`config.mk`:
```
export PLATFORM = asap7
export DESIGN_NAME = uart_rx_fifo
export DESIGN_NICKNAME = d
export VERILOG_FILES = /design/src/rtl/uart_rx_fifo.sv
export SDC_FILE = /design/constraint.sdc
export NUM_CORES = 1
export LEC_CHECK = 0
export ABC_AREA = 1
export BUFFER_PORTS_ARGS = -buffer_cell BUFx4_ASAP7_75t_R
export CAP_MARGIN = 40
export CORE_MARGIN = 2
export CORE_UTILIZATION = 60
export CORNER = TC
export CTS_BUF_LIST = BUFx8_ASAP7_75t_R
export DETAILED_ROUTE_END_ITERATION = 10
export HOLD_SLACK_MARGIN = 12.0
export PLACE_DENSITY_LB_ADDON = 0.3
export SLEW_MARGIN = 0
export SYNTH_ARGS = -nofsm -noshare
export SYNTH_HDL_FRONTEND = slang
export SYNTH_SLANG_ARGS = --single-unit
```
`constraint.sdc`:
```
# times in ps, capacitances in fF
create_clock -name clk -period 1080 [get_ports clk]
set_clock_uncertainty 15 [all_clocks]
set_input_delay 216 -clock clk [delete_from_list [all_inputs] [get_ports clk]]
set_output_delay 216 -clock clk [all_outputs]
set_load 1 [all_outputs]
```
`src/rtl/uart_rx_fifo.sv`:
```
// uart_rx_fifo
// ------------
// Receive-side buffer that sits behind a UART receiver. Each completed frame
// arrives as a one-cycle rx_valid strobe. Frames that have a stop-bit error are
// counted and discarded. Good bytes are queued into a show-ahead FIFO for the
// consumer. A good byte that arrives while the FIFO is full, with no pop in the
// same cycle, is dropped and sets the sticky overflow flag.
//
// Ports
//   clk            in   single clock, rising edge
//   rst            in   asynchronous, active-high reset
//   rx_data        in   DATA_W  received byte, meaningful only with rx_valid
//   rx_valid       in   1       one-cycle strobe per completed frame
//   rx_frame_err   in   1       qualifies rx_valid: stop bit was sampled low
//   rd_en          in   1       consumer pop request
//   rd_data        out  DATA_W  head entry (show-ahead), don't-care while empty
//   empty          out  1       no entries stored
//   full           out  1       DEPTH entries stored
//   count          out  AW+1    number of stored entries
//   overflow       out  1       sticky: a good byte was dropped because full
//   frame_err_cnt  out  8       saturating count of rejected frames
//   clr_err        in   1       one-cycle clear of overflow and frame_err_cnt
//
// Handshake: the producer side has no back-pressure. A strobe is either stored,
// counted as a framing error, or dropped as an overflow in the cycle where it
// is presented. The consumer side is show-ahead. rd_data is valid whenever
// empty=0. A pop takes effect on the edge where rd_en=1 and empty=0. rd_en
// while empty is ignored.

module uart_rx_fifo #(
  parameter int DATA_W = 8,
  parameter int DEPTH  = 16,
  localparam int AW    = $clog2(DEPTH)
) (
  input  logic              clk,
  input  logic              rst,
  input  logic [DATA_W-1:0] rx_data,
  input  logic              rx_valid,
  input  logic              rx_frame_err,
  input  logic              rd_en,
  output logic [DATA_W-1:0] rd_data,
  output logic              empty,
  output logic              full,
  output logic [AW:0]       count,
  output logic              overflow,
  output logic [7:0]        frame_err_cnt,
  input  logic              clr_err
);

  localparam logic [AW:0] DEPTH_CNT = (AW+1)'(DEPTH);

  logic [DATA_W-1:0] mem [DEPTH];
  logic [AW-1:0]     wr_ptr;
  logic [AW-1:0]     rd_ptr;
  logic [AW:0]       cnt;

  logic good_frame;
  logic bad_frame;
  logic pop;
  logic push;
  logic drop;

  // Flags come straight from the registered count. No rx_* input reaches
  // them, or rd_data, combinationally.
  assign empty = (cnt == '0);
  assign full  = (cnt == DEPTH_CNT);
  assign count = cnt;

  assign good_frame = rx_valid && !rx_frame_err;
  assign bad_frame  = rx_valid &&  rx_frame_err;
  assign pop        = rd_en && !empty;
  // When the FIFO is full, a pop in the same cycle frees the slot the new
  // byte needs, so the write is still accepted.
  assign push       = good_frame && (!full || pop);
  assign drop       = good_frame && full && !pop;

  assign rd_data = mem[rd_ptr];

  // Storage is intentionally not reset. Its contents are unreachable while
  // the FIFO is empty.
  always_ff @(posedge clk) begin
    if (push) begin
      mem[wr_ptr] <= rx_data;
    end
  end

  // Pointers wrap naturally because they are exactly AW bits wide.
  always_ff @(posedge clk or posedge rst) begin
    if (rst) begin
      wr_ptr <= '0;
      rd_ptr <= '0;
      cnt    <= '0;
    end else begin
      if (push) begin
        wr_ptr <= wr_ptr + 1'b1;
      end
      if (pop) begin
        rd_ptr <= rd_ptr + 1'b1;
      end
      if (push && !pop) begin
        cnt <= cnt + 1'b1;
      end else if (pop && !push) begin
        cnt <= cnt - 1'b1;
      end
    end
  end

  // Error bookkeeping. When an error event coincides with clr_err, the new
  // event wins: the flag or counter restarts at 1 rather than 0.
  always_ff @(posedge clk or posedge rst) begin
    if (rst) begin
      overflow      <= 1'b0;
      frame_err_cnt <= '0;
    end else begin
      if (drop) begin
        overflow <= 1'b1;
      end else if (clr_err) begin
        overflow <= 1'b0;
      end

      if (bad_frame) begin
        if (clr_err) begin
          frame_err_cnt <= 8'd1;
        end else if (frame_err_cnt != 8'hFF) begin
          frame_err_cnt <= frame_err_cnt + 8'd1;
        end
      end else if (clr_err) begin
        frame_err_cnt <= '0;
      end
    end
  end

endmodule
```
Yosys cells after proc, flatten, opt, wreduce, memory -nomap -nowiden:

Memories as Yosys holds them, arrays and structs flattened.
Cells that the tools add are included.

* logic and storage cells: 43
* bits of input ports: 14
* register bits: 22
* memory bits (writable): 128
* memories kept: 1
* output and inout port bits: 24

Memories
* mem: words 16, bits a word 8, read ports 1, clocked after Yosys merged registers in 0, write ports 1, line 52 `logic [DATA_W-1:0] mem [DEPTH];`

* multiplexer cells: 10
* reductions and logical operators: 20
* add/sub/neg operators: 5
* equality and inequality tests: 2

Operator list (number)
* $mux 8: 4
* $mux 5: 2
* $add 4x1->4 const B: 2
* $add 8x1->8 const B: 1
* $logic_and 1x1->1: 8
* $ne 8x8->1 const B: 1
* $reduce_bool 2->1: 4
* $add 5x1->5 const B: 1
* $eq 5x5->1 const B: 1
* $logic_not 1->1: 5
* $logic_not 5->1: 1
* $sub 5x1->5 const B: 1
* $mux 1: 4
* $reduce_and 2->1: 1
* $logic_or 1x1->1: 1

Logic depth before layout (Yosys ltp):

Gate-level depths: netlist of run 1.

* depth after elaboration: 9
* gate-level depth with buffers: 10
* gate-level depth less buffers: 9

Worst setup path after synthesis of run 1:

Ideal clock, no wire load.

* kind: input port to flip-flop
* start point: input port rx_frame_err
* end point: register cnt[3], in the netlist count[3]
* data required time: 1046.1 ps
* path buffers: 0
* slack: 600.8 ps
* arrival time: 445.3 ps
* cell stages on the path: 9
* setup time: 18.9 ps
* cells stage by stage: INVx1 > NAND2x1 > AOI21x1 > NAND2x1 > INVx1 > FAx1 > NOR2x1 > AO21x1 > XOR2x2

* longest elaborated chain between the ends: 6
* elaborated cells between the ends (all ways): 8
* those cells by class: mux: 1; reduce/logical: 7

RTL lines
* start, declared: line 39 `input logic rx_frame_err,`
* $logic_not 1->1 (*): line 69 `assign good_frame = rx_valid && !rx_frame_err;`
* $logic_and 1x1->1 (*): line 69
* $logic_and 1x1->1 (*): line 74 `assign push = good_frame && (!full || pop);`
* $logic_not 1->1: line 102 `end else if (pop && !push) begin`
* $logic_and 1x1->1: line 102
* $reduce_bool 2->1 (no line)
* end signal, assigned: line 101 `cnt <= cnt + 1'b1;`
* end signal, assigned: line 103 `cnt <= cnt - 1'b1;`
* end, declared: line 55 `logic [AW:0] cnt;`

Every way passes the cells marked *; elsewhere a longest branch is shown, timed or not.
A chain may end at the register's enable or synchronous reset.

Worst setup path after layout of run 1:

* start point: register rd_ptr[0]
* end point: output port rd_data[1]

* longest elaborated chain between the ends: 1

RTL lines
* start, declared: line 54 `logic [AW-1:0] rd_ptr;`
* start signal, assigned: line 98 `rd_ptr <= rd_ptr + 1'b1;`
* $mem_v2 16x8
* end, declared: line 41 `output logic [DATA_W-1:0] rd_data,`

Every way passes these cells.

==> results of run 1 <==
registers in the layout (all words and copies together), names as in the netlist:
signal / cells
frame_err_cnt: 8
overflow: 1
wr_ptr: 4
rd_ptr: 4
count: 5
mem: 128
synth_stat cells (4+ instances only):
| cell type | number |
|---|---|
| AOI21x1 | 44 |
| AO32x1 | 9 |
| NAND2x1 | 146 |
| AO21x1 | 97 |
| OR3x1 | 21 |
| BUFx6f | 8 |
| OAI22x1 | 5 |
| NAND2x2 | 15 |
| AND2x2 | 4 |
| NOR2x1 | 16 |
| BUFx2 | 37 |
| OAI21x1 | 6 |
| BUFx3 | 4 |
| XOR2x2 | 12 |
| INVx1 | 35 |
| DFFHQNx1 | 128 |
| NAND3x1 | 6 |
| AND3x1 | 7 |
| DFFASRHQNx1 | 22 |
| OA21x2 | 133 |
through the flow:
stage                     worst slack, ps  hold slack [ps]  utilization [%]
after floorplan                       601             39.8                -
after global placement                366             41.0             63.5
after detailed placement              395             41.4             63.7
after CTS                             321             41.0             66.2
after global routing                  289             41.8             66.2
final                                 312             40.6             66.2
layer usage:
layer  vias up  part of all wire [%]
M7           -                     0
M6           0                     0
M5           0                   1.3
M4          36                    10
M3         385                    51
M2        3827                    37
M1        2620                     -
area by class of cell:
cell class,count,area [um^2]
Tap cell,96,2.80
Fill cell,825,57.8
Multi-Input combinational cell,531,53.4
Tie cell,22,0.962
Clock buffer,17,2.97
Sequential cell,150,45.7
Inverter,35,1.55
Clock inverter,15,1.31
Timing Repair Buffer,41,4.36
logic make-up after synthesis:
logic type	after synthesis
AO/OA/AOI/OAI	294
AND/OR/NAND/NOR	222
flip-flops	150
buffers and inverters	85
XOR/XNOR	13
adder cells (fa/ha/maj)	2
other	1
worst reg2reg max path, stage delays in order (launching register included):
cell         delay, ps
DFFASRHQNx1         57
BUFx3               46
BUFx16f             51
INVx2               88
BUFx3               79
NAND2x1             32
NOR2x1              20
NAND2x1             13
XOR2x2              36
power by group through the flow:
stage               registers (W)  logic, W  clock network, W
finish                   0.000361  0.000390          0.000127
CTS                      0.000360  0.000390          0.000127
detailed placement       0.000366  0.000387                 0
global placement         0.000365  0.000378                 0
global route             0.000365  0.000407          0.000133
floorplan                0.000350  0.000347                 0
worst paths after layout:
path,endpoint,cells after the start,startpoint,slack (ps)
max,rd_data[1],10,rd_ptr[0],312
min,frame_err_cnt[3],1,frame_err_cnt[3],41
max reg2reg,rd_ptr[3],8,rd_ptr[0],625
min reg2reg,frame_err_cnt[3],1,frame_err_cnt[3],41
max in group asynchronous,rd_ptr[1],2,rst,825
min in group asynchronous,frame_err_cnt[1],2,rst,187
cell usage in the layout, fill, tap and decap left out, drive strengths merged, types with 6 or more instances in the layout:
cell | synthesis | routed
NAND2 | 161 | 161
OA21 | 133 | 133
DFFHQN | 128 | 128
AO21 | 97 | 97
BUF | 50 | 58
INV | 35 | 50
AOI21 | 44 | 44
DFFASRHQN | 22 | 22
TIEHI | 1 | 22
OR3 | 21 | 21
NOR2 | 18 | 18
XOR2 | 12 | 12
AO32 | 9 | 9
AND3 | 9 | 9
OAI21 | 6 | 6
NAND3 | 6 | 6
==> impl.org, run 1 <==
** Timing
- For this run, the top clock speed supported by timing is 1300 MHz.
- Min Tclk post-route :: 768 ps
- For the final routed database, the setup TNS stands at 0 ps.
- Measured against its own limit, the worst slew margin works out to 24.0%.
- Setup violations, final :: 0
- The final critical path takes up 71.1% of the cycle.
- Setup repair after global routing missed its margin :: false
- Slew @ Worst Pin :: 243 ps
- The hold violation total from the final report is 0.
- Pins over their slew limit :: 0

** Worst setup path
- Crit path capture type :: output port
- For this run, the slowest stage of the critical path takes 78 ps.
- On the critical path, the stage with the largest delay is an instance of INVx2.
- For the worst setup path, the data required time is 849 ps.
- STA puts the critical path data arrival time at 537 ps.
- Cell chain of the critical path :: BUFx3 -> BUFx16f -> INVx2 -> BUFx3 -> AO21x1 -> AO21x1 -> AND3x1 -> NOR2x1 -> AO32x1 -> BUFx4
- The critical path contains buffers and inverters numbering 5 combined.
- STA classifies the critical path startpoint as a flip-flop.
- Largest delay contributor family on the critical path :: buffers and inverters
- Along the worst path, the maximum fanout reaches 39.
- Worst setup path class :: flip-flop to output port

** Detailed routing
- M4 wire length :: 212 um
- The first routing iteration left 181 violations.
- Total length of routed M3 wires :: 1050 um
- In the final routing, the length of wire on M2 measures 772 um.
- Post-detailed-routing wire length :: 2060 um
- Using the TritonRoute via totals, the vias-per-cell ratio works out to 7.57.
- Routed len/inst :: 2.27 um
- Antenna violation net count after detailed routing :: 0
- The first detailed-routing pass took 4 iterations.
- For this run, design rule violations remaining after detail routing come to 0.
- The final route contains 6868 vias.

** Clocking
- Post-CTS setup repair buffer count :: 0
- Gates resized, CTS repair :: 0
- Clock Path Buffers :: 2
- Clock tree from TritonCTS :: done
- Clock-pin slew was measured on the worst setup and hold paths at 17 ps.
- Buffers inserted during clock tree synthesis total 17.
- The H-tree was split into 4 levels.
- At the later pin of the worst-skew pair, clock insertion delay measures 64 ps.
- Library cell used as clock root buffer :: BUFx8
- Clock tree synthesis found a total of 150 sinks.
- Number of buffers inserted for hold repair after clock tree synthesis :: 0

** Global route
- Wire length of the first global-routing pass :: 3290 um
- For this run, global-route usage on M3 was measured as 17.4%.
- Overflow after GRT :: 0
- Most utilized layer in the global route result :: M2
- M4 Use GR :: 2.67%
- Pin count of the biggest net entering global routing :: 40
- Number of global-route vias before repair :: 6473
- Overall global routing resource usage :: 8.39%
- M2 demand-to-capacity share in global routing :: 19.0%

** Yosys
- Ys Warns :: 1
- Synth cell types :: 30
- Summing the areas of all compound-gate instances in the mapped netlist gives 28.2% of the synthesized area.
- Portion of the post-synthesis area used by sequential elements :: 43.4%
- The biggest area contributor in the post-synthesis netlist is DFFHQNx1.
- Main combinational cell family by area after synthesis :: compound AO/OA/AOI/OAI gates
- FFs w/ async S/R, synth :: 14.7%
- Area share of the largest cell type after synthesis :: 35.5%
- After Yosys synthesis, and, or, nand and nor cells account for 20.3% of the synthesized area.
- Post-synthesis average cell area :: 0.137 um^2
- Synthesized instance count :: 767
- Leading register cell type out of synthesis :: DFFHQNx1
- After Yosys synthesis, XOR and XNOR cells account for 1.98% of the synthesized area.
- Total standard cell area after synthesis :: 105 um^2
- Adder-Cell Fraction of Synth Area :: 0.319%
- Ranked by total cell area, the synthesized netlist is headed by DFFHQNx1, OA21x2, NAND2x1.
- After synthesis the netlist holds a flip-flop and latch count of 150.

** Floorplan
- Die Span X :: 17.2 um
- The initial utilization of the core area, before any placement, comes to 61.6%.
- Die outline area :: 297 um^2
- After floorplanning, the core was divided into 48 placement rows.
- In this run the standard cell core region covers 171 um^2.
- Num ports :: 38
- Die H :: 17.2 um

** Power and ir drop
- In this run switching power makes up 35.4% of total power.
- The clock network is responsible for 14.5% of the overall power.
- Total power :: 0.000878 W
- The internal portion of the total power is 0.000568 W.
- Worst voltage drop across the vdd grid :: 1.98 mV
- Dividing total power by cell area gives a power density of 7770 mW/mm^2.
- In this run the power spent charging and discharging nets is 0.000311 W.
- The analysis attributes to cell leakage a power of 90.3 nW.
- Logic gate share of total power :: 44.4%
- The share of total power dissipated in sequential elements is 41.1%.

** Cells and area
- Share of layout cells above drive strength 1 :: 30.3%
- Number of cells in the finished layout apart from fillers :: 907
- Final design area excluding fillers :: 113 um^2
- The area growth from synthesis to layout is 7.52%.
- 0 antenna diodes ended up in the layout.
- For this run, the post-layout net count is 813.

** Place
- Placed cells :: 875
- Once detailed placement completed, the half-perimeter wirelength came to 1340 um.
- Placement Cell Area :: 109 um^2
- Global placer's final weighted congestion :: 0.551
- IO buf count :: 37

** Outcome
- Result of the run :: completed

** Min path
- The min-delay analysis places its worst path in the category flip-flop to flip-flop.

** Job
- Max-cap violations :: 0
(Power assumes the default switching activity.)
==> run 2, diff against run 1 <==
--- a/config.mk
+++ b/config.mk
@@ -5,11 +5,11 @@
 export SDC_FILE = /design/constraint.sdc
 export NUM_CORES = 1
 export LEC_CHECK = 0
-export ABC_AREA = 1
+export ABC_AREA = 0
 export BUFFER_PORTS_ARGS = -buffer_cell BUFx4_ASAP7_75t_R
 export CAP_MARGIN = 40
 export CORE_MARGIN = 2
-export CORE_UTILIZATION = 60
+export CORE_UTILIZATION = 57
 export CORNER = TC
 export CTS_BUF_LIST = BUFx8_ASAP7_75t_R
 export DETAILED_ROUTE_END_ITERATION = 10
==> constraint.sdc (replaced) <==
# times in ps, capacitances in fF
create_clock -name clk -period 670 [get_ports clk]
set_clock_uncertainty 15 [all_clocks]
set_input_delay 134 -clock clk [delete_from_list [all_inputs] [get_ports clk]]
set_output_delay 134 -clock clk [all_outputs]
set_load 1 [all_outputs]
==> run 2 against run 1 <==
- via count up 3.7%
- sequential cell count unchanged
- non-clock buffer count down 1
- worst hold slack better by 5.7 ps
- setup slack worse by 220 ps
- final cell count up 6.3%
- wire length down 1.2%
- synthesized area up 1.7%
- sequential power up 70%
- clock power up 65%
- design area up 0.34%
- critical path depth down 3
- critical endpoint is now rd_data[5]
- largest cell class unchanged
- largest power group unchanged
==> impl.org, run 2 <==
** Yosys
- Leading register cell type out of synthesis :: DFFHQNx1
- Averaged over all synthesized cells, the footprint is 0.127 um^2.
- For this run, the number of Yosys warnings is 1.
- Synthesis inferred 150 register bits.
- Of all flip-flops after synthesis, the portion carrying an async set or reset was 14.7%.
- Counting every instance in the synthesized netlist gives 841.
- The synthesized design devotes to its leading area cell type 34.9% of total area.
- The cell area that synthesis handed to floorplanning was 107 um^2.
- For this run, the register share of the synthesized area comes to 42.7%.
- Counting distinct cell types in the post-synthesis netlist gives 34.
- Yosys attributes the largest share of cell area to DFFHQNx1, AO21x1, NOR2x1.
- The biggest area contributor in the post-synthesis netlist is DFFHQNx1.
- Most numerous cell in the Yosys netlist :: AO21x1
- Ranking of synthesized cells by instance count :: AO21x1, DFFHQNx1, NOR2x1

** Global route
- Global routing used 7.80% of the available tracks.
- For this run the aggregate overflow at the end of global routing stands at 0.
- The first global-routing pass estimated 3220 um of wire.
- Pin count of the biggest net entering global routing :: 77
- Number of global-route vias before repair :: 6382

** Detailed routing
- First-pass iteration count of the detailed router :: 4
- Via count :: 7121
- Via count normalized by instance count :: 7.39
- Dividing the detail-routed wire length by the instance count gives 2.12 um.
- After detailed routing, the number of remaining DRC violations is 0.
- Antenna violation net count after detailed routing :: 0
- Starting DRC count in detailed routing :: 184
- Summed over all layers, the routed wires come to 2040 um.

** Timing
- Setup repair after global routing left no endpoint under its margin.
- The number of pins with negative max-slew slack in the final report was 0.
- Setup total negative slack on the finished layout was measured at 0 ps.
- The clock period could shrink to 578 ps.
- Slew @ Worst Pin :: 234 ps
- Static timing analysis puts the maximum clock frequency at 1730 MHz.
- Final hold violation count :: 0
- Setup violations remaining at the end of the flow were counted as 0.
- Final worst-path cycle share :: 86.3%
- Worst slew margin relative to its limit :: 26.8%

** Cells and area
- Flip-flop count of the largest register after layout :: 128
- Share of layout cells above drive strength 1 :: 22.7%
- Commonest non-fill, non-tap cell in the layout :: AO21x1
- The finished layout holds 964 standard cells, fillers aside.
- At the end of the flow, the number of nets in the layout was 866.
- Fillers :: 939
- Register area :: 45.7 um^2
- Area overhead of the layout relative to synthesis :: 6.04%
- The top cell types in the final layout, fill and taps aside, are AO21x1, DFFHQNx1, NOR2x1.
- More flip-flops sit in one register than any other, and that register is mem.
- In the final layout, the multi-input gates occupy 51.5 um^2.
- 0 antenna diodes ended up in the layout.

** Floorplan
- Die H :: 17.7 um
- Effective utilization at floorplan :: 58.2%
- Num ports :: 38
- After floorplanning, the core was sized to cover 184 um^2.
- After floorplanning, the core was divided into 50 placement rows.
- The die covers 313 um^2.
- Die Span X :: 17.7 um

** Place
- Global placer's final weighted congestion :: 0.568
- The wire-length estimate of the detail-placed layout is 1370 um.
- After detailed placement, the design holds a cell count of 932.
- In this run the tool buffered the top-level ports with 37 buffer cells.

** Clocking
- Number of sinks handled by clock tree synthesis :: 150
- Counting along the longest clock path gives a buffer depth of 2.
- H-tree depth reported by CTS :: 4
- Post-CTS setup repair buffer count :: 0
- Number of buffers inserted for hold repair after clock tree synthesis :: 0
- Clock tree synthesis inserted a total of 17 buffers.
- Worst-Skew Late Latency :: 66 ps
- Library cell used as clock root buffer :: BUFx8
- After clock tree synthesis, the clock-pin slew on the worst setup and hold paths is 18 ps.
- Clock tree from TritonCTS :: done
- In this run, post-CTS repair resized a total of 0 instances.

** Power and ir drop
- Logic gate share of total power :: 43.4%
- Sw power :: 0.000497 W
- In this run, the clock network consumes 14.4% of the power.
- Net switching is 34.3% of the power.
- The worst-case IR drop observed on VDD is 3.34 mV.
- Total power divided by cell area :: 12800 mW/mm^2
- Fraction of power consumed by sequential logic :: 42.2%
- Leakage power total :: 85.4 nW
- Overall power consumption after layout is estimated at 0.00145 W.
- Internal power component :: 0.000954 W

** Worst setup path
- For this design, the slowest cell found on the critical path is DFFASRHQNx1.
- Crit path capture type :: output port
- Data arrival time of the worst path :: 429 ps
- In this design, the stage delay of the slowest critical-path cell is 103 ps.
- Cell chain of the critical path :: BUFx6f -> NAND2x1 -> OA211x2 -> OR3x1 -> AND3x1 -> AO21x1 -> BUFx4
- The critical path in this run is classified as flip-flop to output port.
- Worst-path fanout max :: 76
- STA classifies the critical path startpoint as a flip-flop.
- STA puts the critical path data required time at 521 ps.

** Min path
- Classification of the worst-slack hold path :: flip-flop to flip-flop

** Outcome
- The flow ran to the end, and the final reports show no timing, DRC or antenna violations.

** Job
- The tool flagged a number of max-cap violations equal to 0.
[run 2: per-stage QoR]
step	utilization (%)	setup slack, ps	hold slack (ps)	instance area, um^2
detailed placement	59.2	178	47.8	109
floorplan	-	237	43.9	108
finish	61.7	91.7	46.3	113
global route	61.7	90.0	49.7	113
global placement	59.2	182	46.6	109
CTS	61.7	114	47.4	113
[run 2: layout make-up]
type,count,share of cell area (%)
Clock inverter,14,1.29
Tie cell,22,0.849
Clock buffer,18,2.78
Timing Repair Buffer,40,3.61
Tap cell,100,2.57
Inverter,84,3.24
Sequential cell,150,40.3
Multi-Input combinational cell,536,45.4
[run 2: routing by layer]
metal | wire length [um] | track usage [%] | up-vias
M3 | 997 | 15.6 | 415
M2 | 824 | 18.6 | 3886
M6 | 0 | 0 | 0
M7 | 0 | 0 | -
M5 | 40 | 1.86 | 0
M1 | - | - | 2772
M4 | 176 | 1.83 | 48
[run 2: power groups by stage]
stage	registers (W)	clock network, W	logic (W)
floorplan	0.000587	0	0.000574
global placement	0.000618	0	0.000618
detailed placement	0.000620	0	0.000624
CTS	0.000612	0.000211	0.000627
global route	0.000620	0.000219	0.000659
finish	0.000612	0.000209	0.000629
[run 2: critical path: cells and delay by family (launching register included)]
family | cells | cell delay (ps)
AND/OR/NAND/NOR | 3 | 71
flip-flops | 1 | 103
buffers and inverters | 2 | 82
AO/OA/AOI/OAI | 2 | 62
[run 2: path summary, 6_finish.rpt]
| check | startpoint | slack (ps) | to | cells after the start |
|---|---|---|---|---|
| setup reg to reg | count[0] | 199 | count[3] | 9 |
| hold reg to reg | frame_err_cnt[7] | 46 | frame_err_cnt[6] | 1 |
| min in group asynchronous | rst | 109 | frame_err_cnt[5] | 2 |
| setup / recovery | rd_ptr[0] | 92 | rd_data[5] | 7 |
| hold / removal | frame_err_cnt[7] | 46 | frame_err_cnt[6] | 1 |
| max in group asynchronous | rst | 490 | count[0] | 2 |
[run 2: kinds of logic after synthesis]
logic type,synth area share [%]
AOI/OAI and AO/OA,22.5
other,0.0409
adders and majority gates,0.314
xor gates and xnor gates,1.65
DFF,42.7
and+or+nand+nor,23.7
buffers and inverters,9.12
==> run 3, diff against run 2 <==
--- a/config.mk
+++ b/config.mk
@@ -8,8 +8,8 @@
 export ABC_AREA = 0
 export BUFFER_PORTS_ARGS = -buffer_cell BUFx4_ASAP7_75t_R
 export CAP_MARGIN = 40
-export CORE_MARGIN = 2
-export CORE_UTILIZATION = 57
+export CORE_MARGIN = 1
+export CORE_UTILIZATION = 60
 export CORNER = TC
 export CTS_BUF_LIST = BUFx8_ASAP7_75t_R
 export DETAILED_ROUTE_END_ITERATION = 10
==> constraint.sdc (replaced) <==
# times in ps, capacitances in fF
create_clock -name clk -period 600 [get_ports clk]
set_clock_uncertainty 15 [all_clocks]
set_input_delay 120 -clock clk [delete_from_list [all_inputs] [get_ports clk]]
set_output_delay 120 -clock clk [all_outputs]
set_load 1 [all_outputs]
==> run 3 against run 2 <==
- sequential power increased by 11%
- wire length decreased by 2.8%
- register-to-register slack got worse by 22 ps
- setup slack got worse by 32 ps
- design area decreased by 0.31%
- first-iteration DRC count increased by 2.2%
- largest cell class unchanged
- largest power group unchanged
==> impl.org, run 3 (same netlist as run 2, synthesis figures left out) <==
** Clocking
- The root buffer cell chosen for the clock tree is BUFx8.
- In this run the post-CTS setup repair buffer count came out at 0.
- Gates resized, CTS repair :: 0
- Clock transition time at the flip-flop clock pins of the worst setup and hold paths :: 16 ps
- Hold repair after CTS inserted 0 buffers.
- The clock tree synthesis step divided the H-tree into 4 levels.
- TritonCTS built the clock tree.
- Clock buffer count from CTS :: 17
- The longest clock path from root to sink contains 2 buffers.
- The later pin in the worst-skew pair is clocked with a latency of 63 ps.
- Counting every sink on the clock net gives 150.

** Worst setup path
- Worst-path fanout max :: 99
- Data required time at the worst endpoint :: 465 ps
- Worst setup path class :: flip-flop to output port
- STA classifies the critical path endpoint as an output port.
- Data arrives at the worst endpoint at 405 ps.
- STA classifies the critical path startpoint as a flip-flop.

** Global route
- Overall global routing resource usage :: 10.7%
- In the global route stage, M4 resource usage came out at 2.90%.
- In the global route stage, M3 resource usage came out at 22.2%.
- Entering global routing, the biggest net connects 100 pins.
- For this run, global-route usage on M2 was measured as 23.5%.
- Number of global-route vias before repair :: 6392
- After global routing the overflow that remains totals 0.
- After global routing, the most crowded layer is M2.
- Wire length of the first global-routing pass :: 3140 um

** Timing
- Setup TNS :: 0 ps
- Measured against its own limit, the worst slew margin works out to 30.4%.
- For this run, the top clock speed supported by timing is 1850 MHz.
- Min Tclk post-route :: 540 ps
- Setup repair after global routing left no endpoint under its margin.
- Slew @ Worst Pin :: 223 ps
- Final worst-path cycle share :: 90.0%
- The number of pins with negative max-slew slack in the final report came to 0.
- Final hold violation count :: 0
- Setup violations, final :: 0

** Floorplan
- Number of rows in the core area :: 49
- In this run the count of I/O pins placed on the die edge is 38.
- The die is 15.3 um wide.
- The core region is 176 um^2.
- The die covers 236 um^2.
- Effective utilization at floorplan :: 60.8%
- The die is 15.3 um tall.

** Cells and area
- Final design area excluding fillers :: 113 um^2
- For this run, the post-layout net count is 866.
- Cells with a size suffix above 1 make up 22.3% of the layout.
- Commonest non-fill, non-tap cell in the layout :: AO21x1
- Area overhead of the layout relative to synthesis :: 5.71%
- Antenna cells :: 0
- Flip-flop count of the largest register after layout :: 128
- Commonest cells after routing, fill and taps aside :: AO21x1, DFFHQNx1, NOR2x1
- Fill cells in the final layout number 902.
- Counting flops per register, the top entry is mem.

** Detailed routing
- Antenna violation net count after detailed routing :: 0
- Starting DRC count in detailed routing :: 188
- Post-detailed-routing wire length :: 1980 um
- Residual DRC count :: 0
- Routed len/inst :: 2.06 um
- Via count normalized by instance count :: 7.25
- Via count :: 6976
- Before antenna repair, the detailed router went through 4 iterations.

** Power and ir drop
- Total power divided by cell area :: 14300 mW/mm^2
- Worst voltage drop across the vdd grid :: 4.31 mV
- Leakage power total :: 85.2 nW

** Job
- Max-cap violations in this run came to 0.

** Place
- Once placement finished, the instance area stood at 109 um^2.
- In this run the tool buffered the top-level ports with 37 buffer cells.
- Global placer's final weighted congestion :: 0.609
- HPWL after detailed placement :: 1340 um

** Min path
- Classification of the worst-slack hold path :: flip-flop to flip-flop

** Outcome
- Result of the run :: completed
==> run 3: cell count changes in the layout (fill, tap and decap cells not counted) <==
cell | before | now
CKINVDCx6p67 | 1 | 0
INVx4 | 3 | 1
BUFx6f | 1 | 0
INVx1 | 84 | 87
BUFx8 | 18 | 20
INVx6 | 1 | 0
BUFx10 | 0 | 1
INVx2 | 1 | 3
INVx5 | 3 | 0
==> run 3: area by class of cell <==
type,count,area [um^2],area share [%]
multi-input combinational,536,51.5,45.5
sequential,150,45.7,40.4
timing repair buffer,40,4.16,3.68
inverter,84,3.67,3.25
clock buffer,20,3.50,3.10
tap,98,2.86,2.53
tie,22,0.962,0.851
clock inverter,12,0.758,0.671
==> run 3: final timing paths <==
check	startpoint	endpoint	slack [ps]	cells after the start
max in group asynchronous	rst	rd_ptr[1]	437	2
setup reg to reg	count[0]	count[3]	177	9
min in group asynchronous	rst	overflow	96	2
hold / removal	frame_err_cnt[7]	frame_err_cnt[6]	47	1
hold reg to reg	frame_err_cnt[7]	frame_err_cnt[6]	47	1
setup / recovery	rd_ptr[0]	rd_data[6]	60	7
==> run 3: worst max-delay path, stage by stage, from the launching register on <==
cell and delay [ps]:
DFFASRHQNx1 88, BUFx10 58, NAND2x1 21, OA211x2 44
OR3x1 29, AND3x1 18, AO21x1 22, BUFx4 27
==> run 3: power by group <==
part | internal [W] | switching [W]
registers | 0.000545 | 0.000134
logic | 0.000407 | 0.000301
clock network | 0.000118 | 0.000107
total | 0.00107 | 0.000542
==> run 3: metal layers <==
layer,routed length [um],part of all wire (%)
M6,1,0.050
M4,164,8.3
M7,0,0
M2,738,37
M5,64,3.2
M3,1010,51
==> run 3: stage by stage <==
stage	setup slack (ps)	utilization, %	std cells	hold WS, ps	power, W
after floorplan	181	-	862	43.9	0.00130
after global placement	147	61.9	930	45.8	0.00138
after detailed placement	144	61.9	930	47.4	0.00139
after CTS	73.9	64.3	962	47.2	0.00161
after global routing	47.9	64.3	962	50.3	0.00166
final	60.0	64.3	962	46.8	0.00161
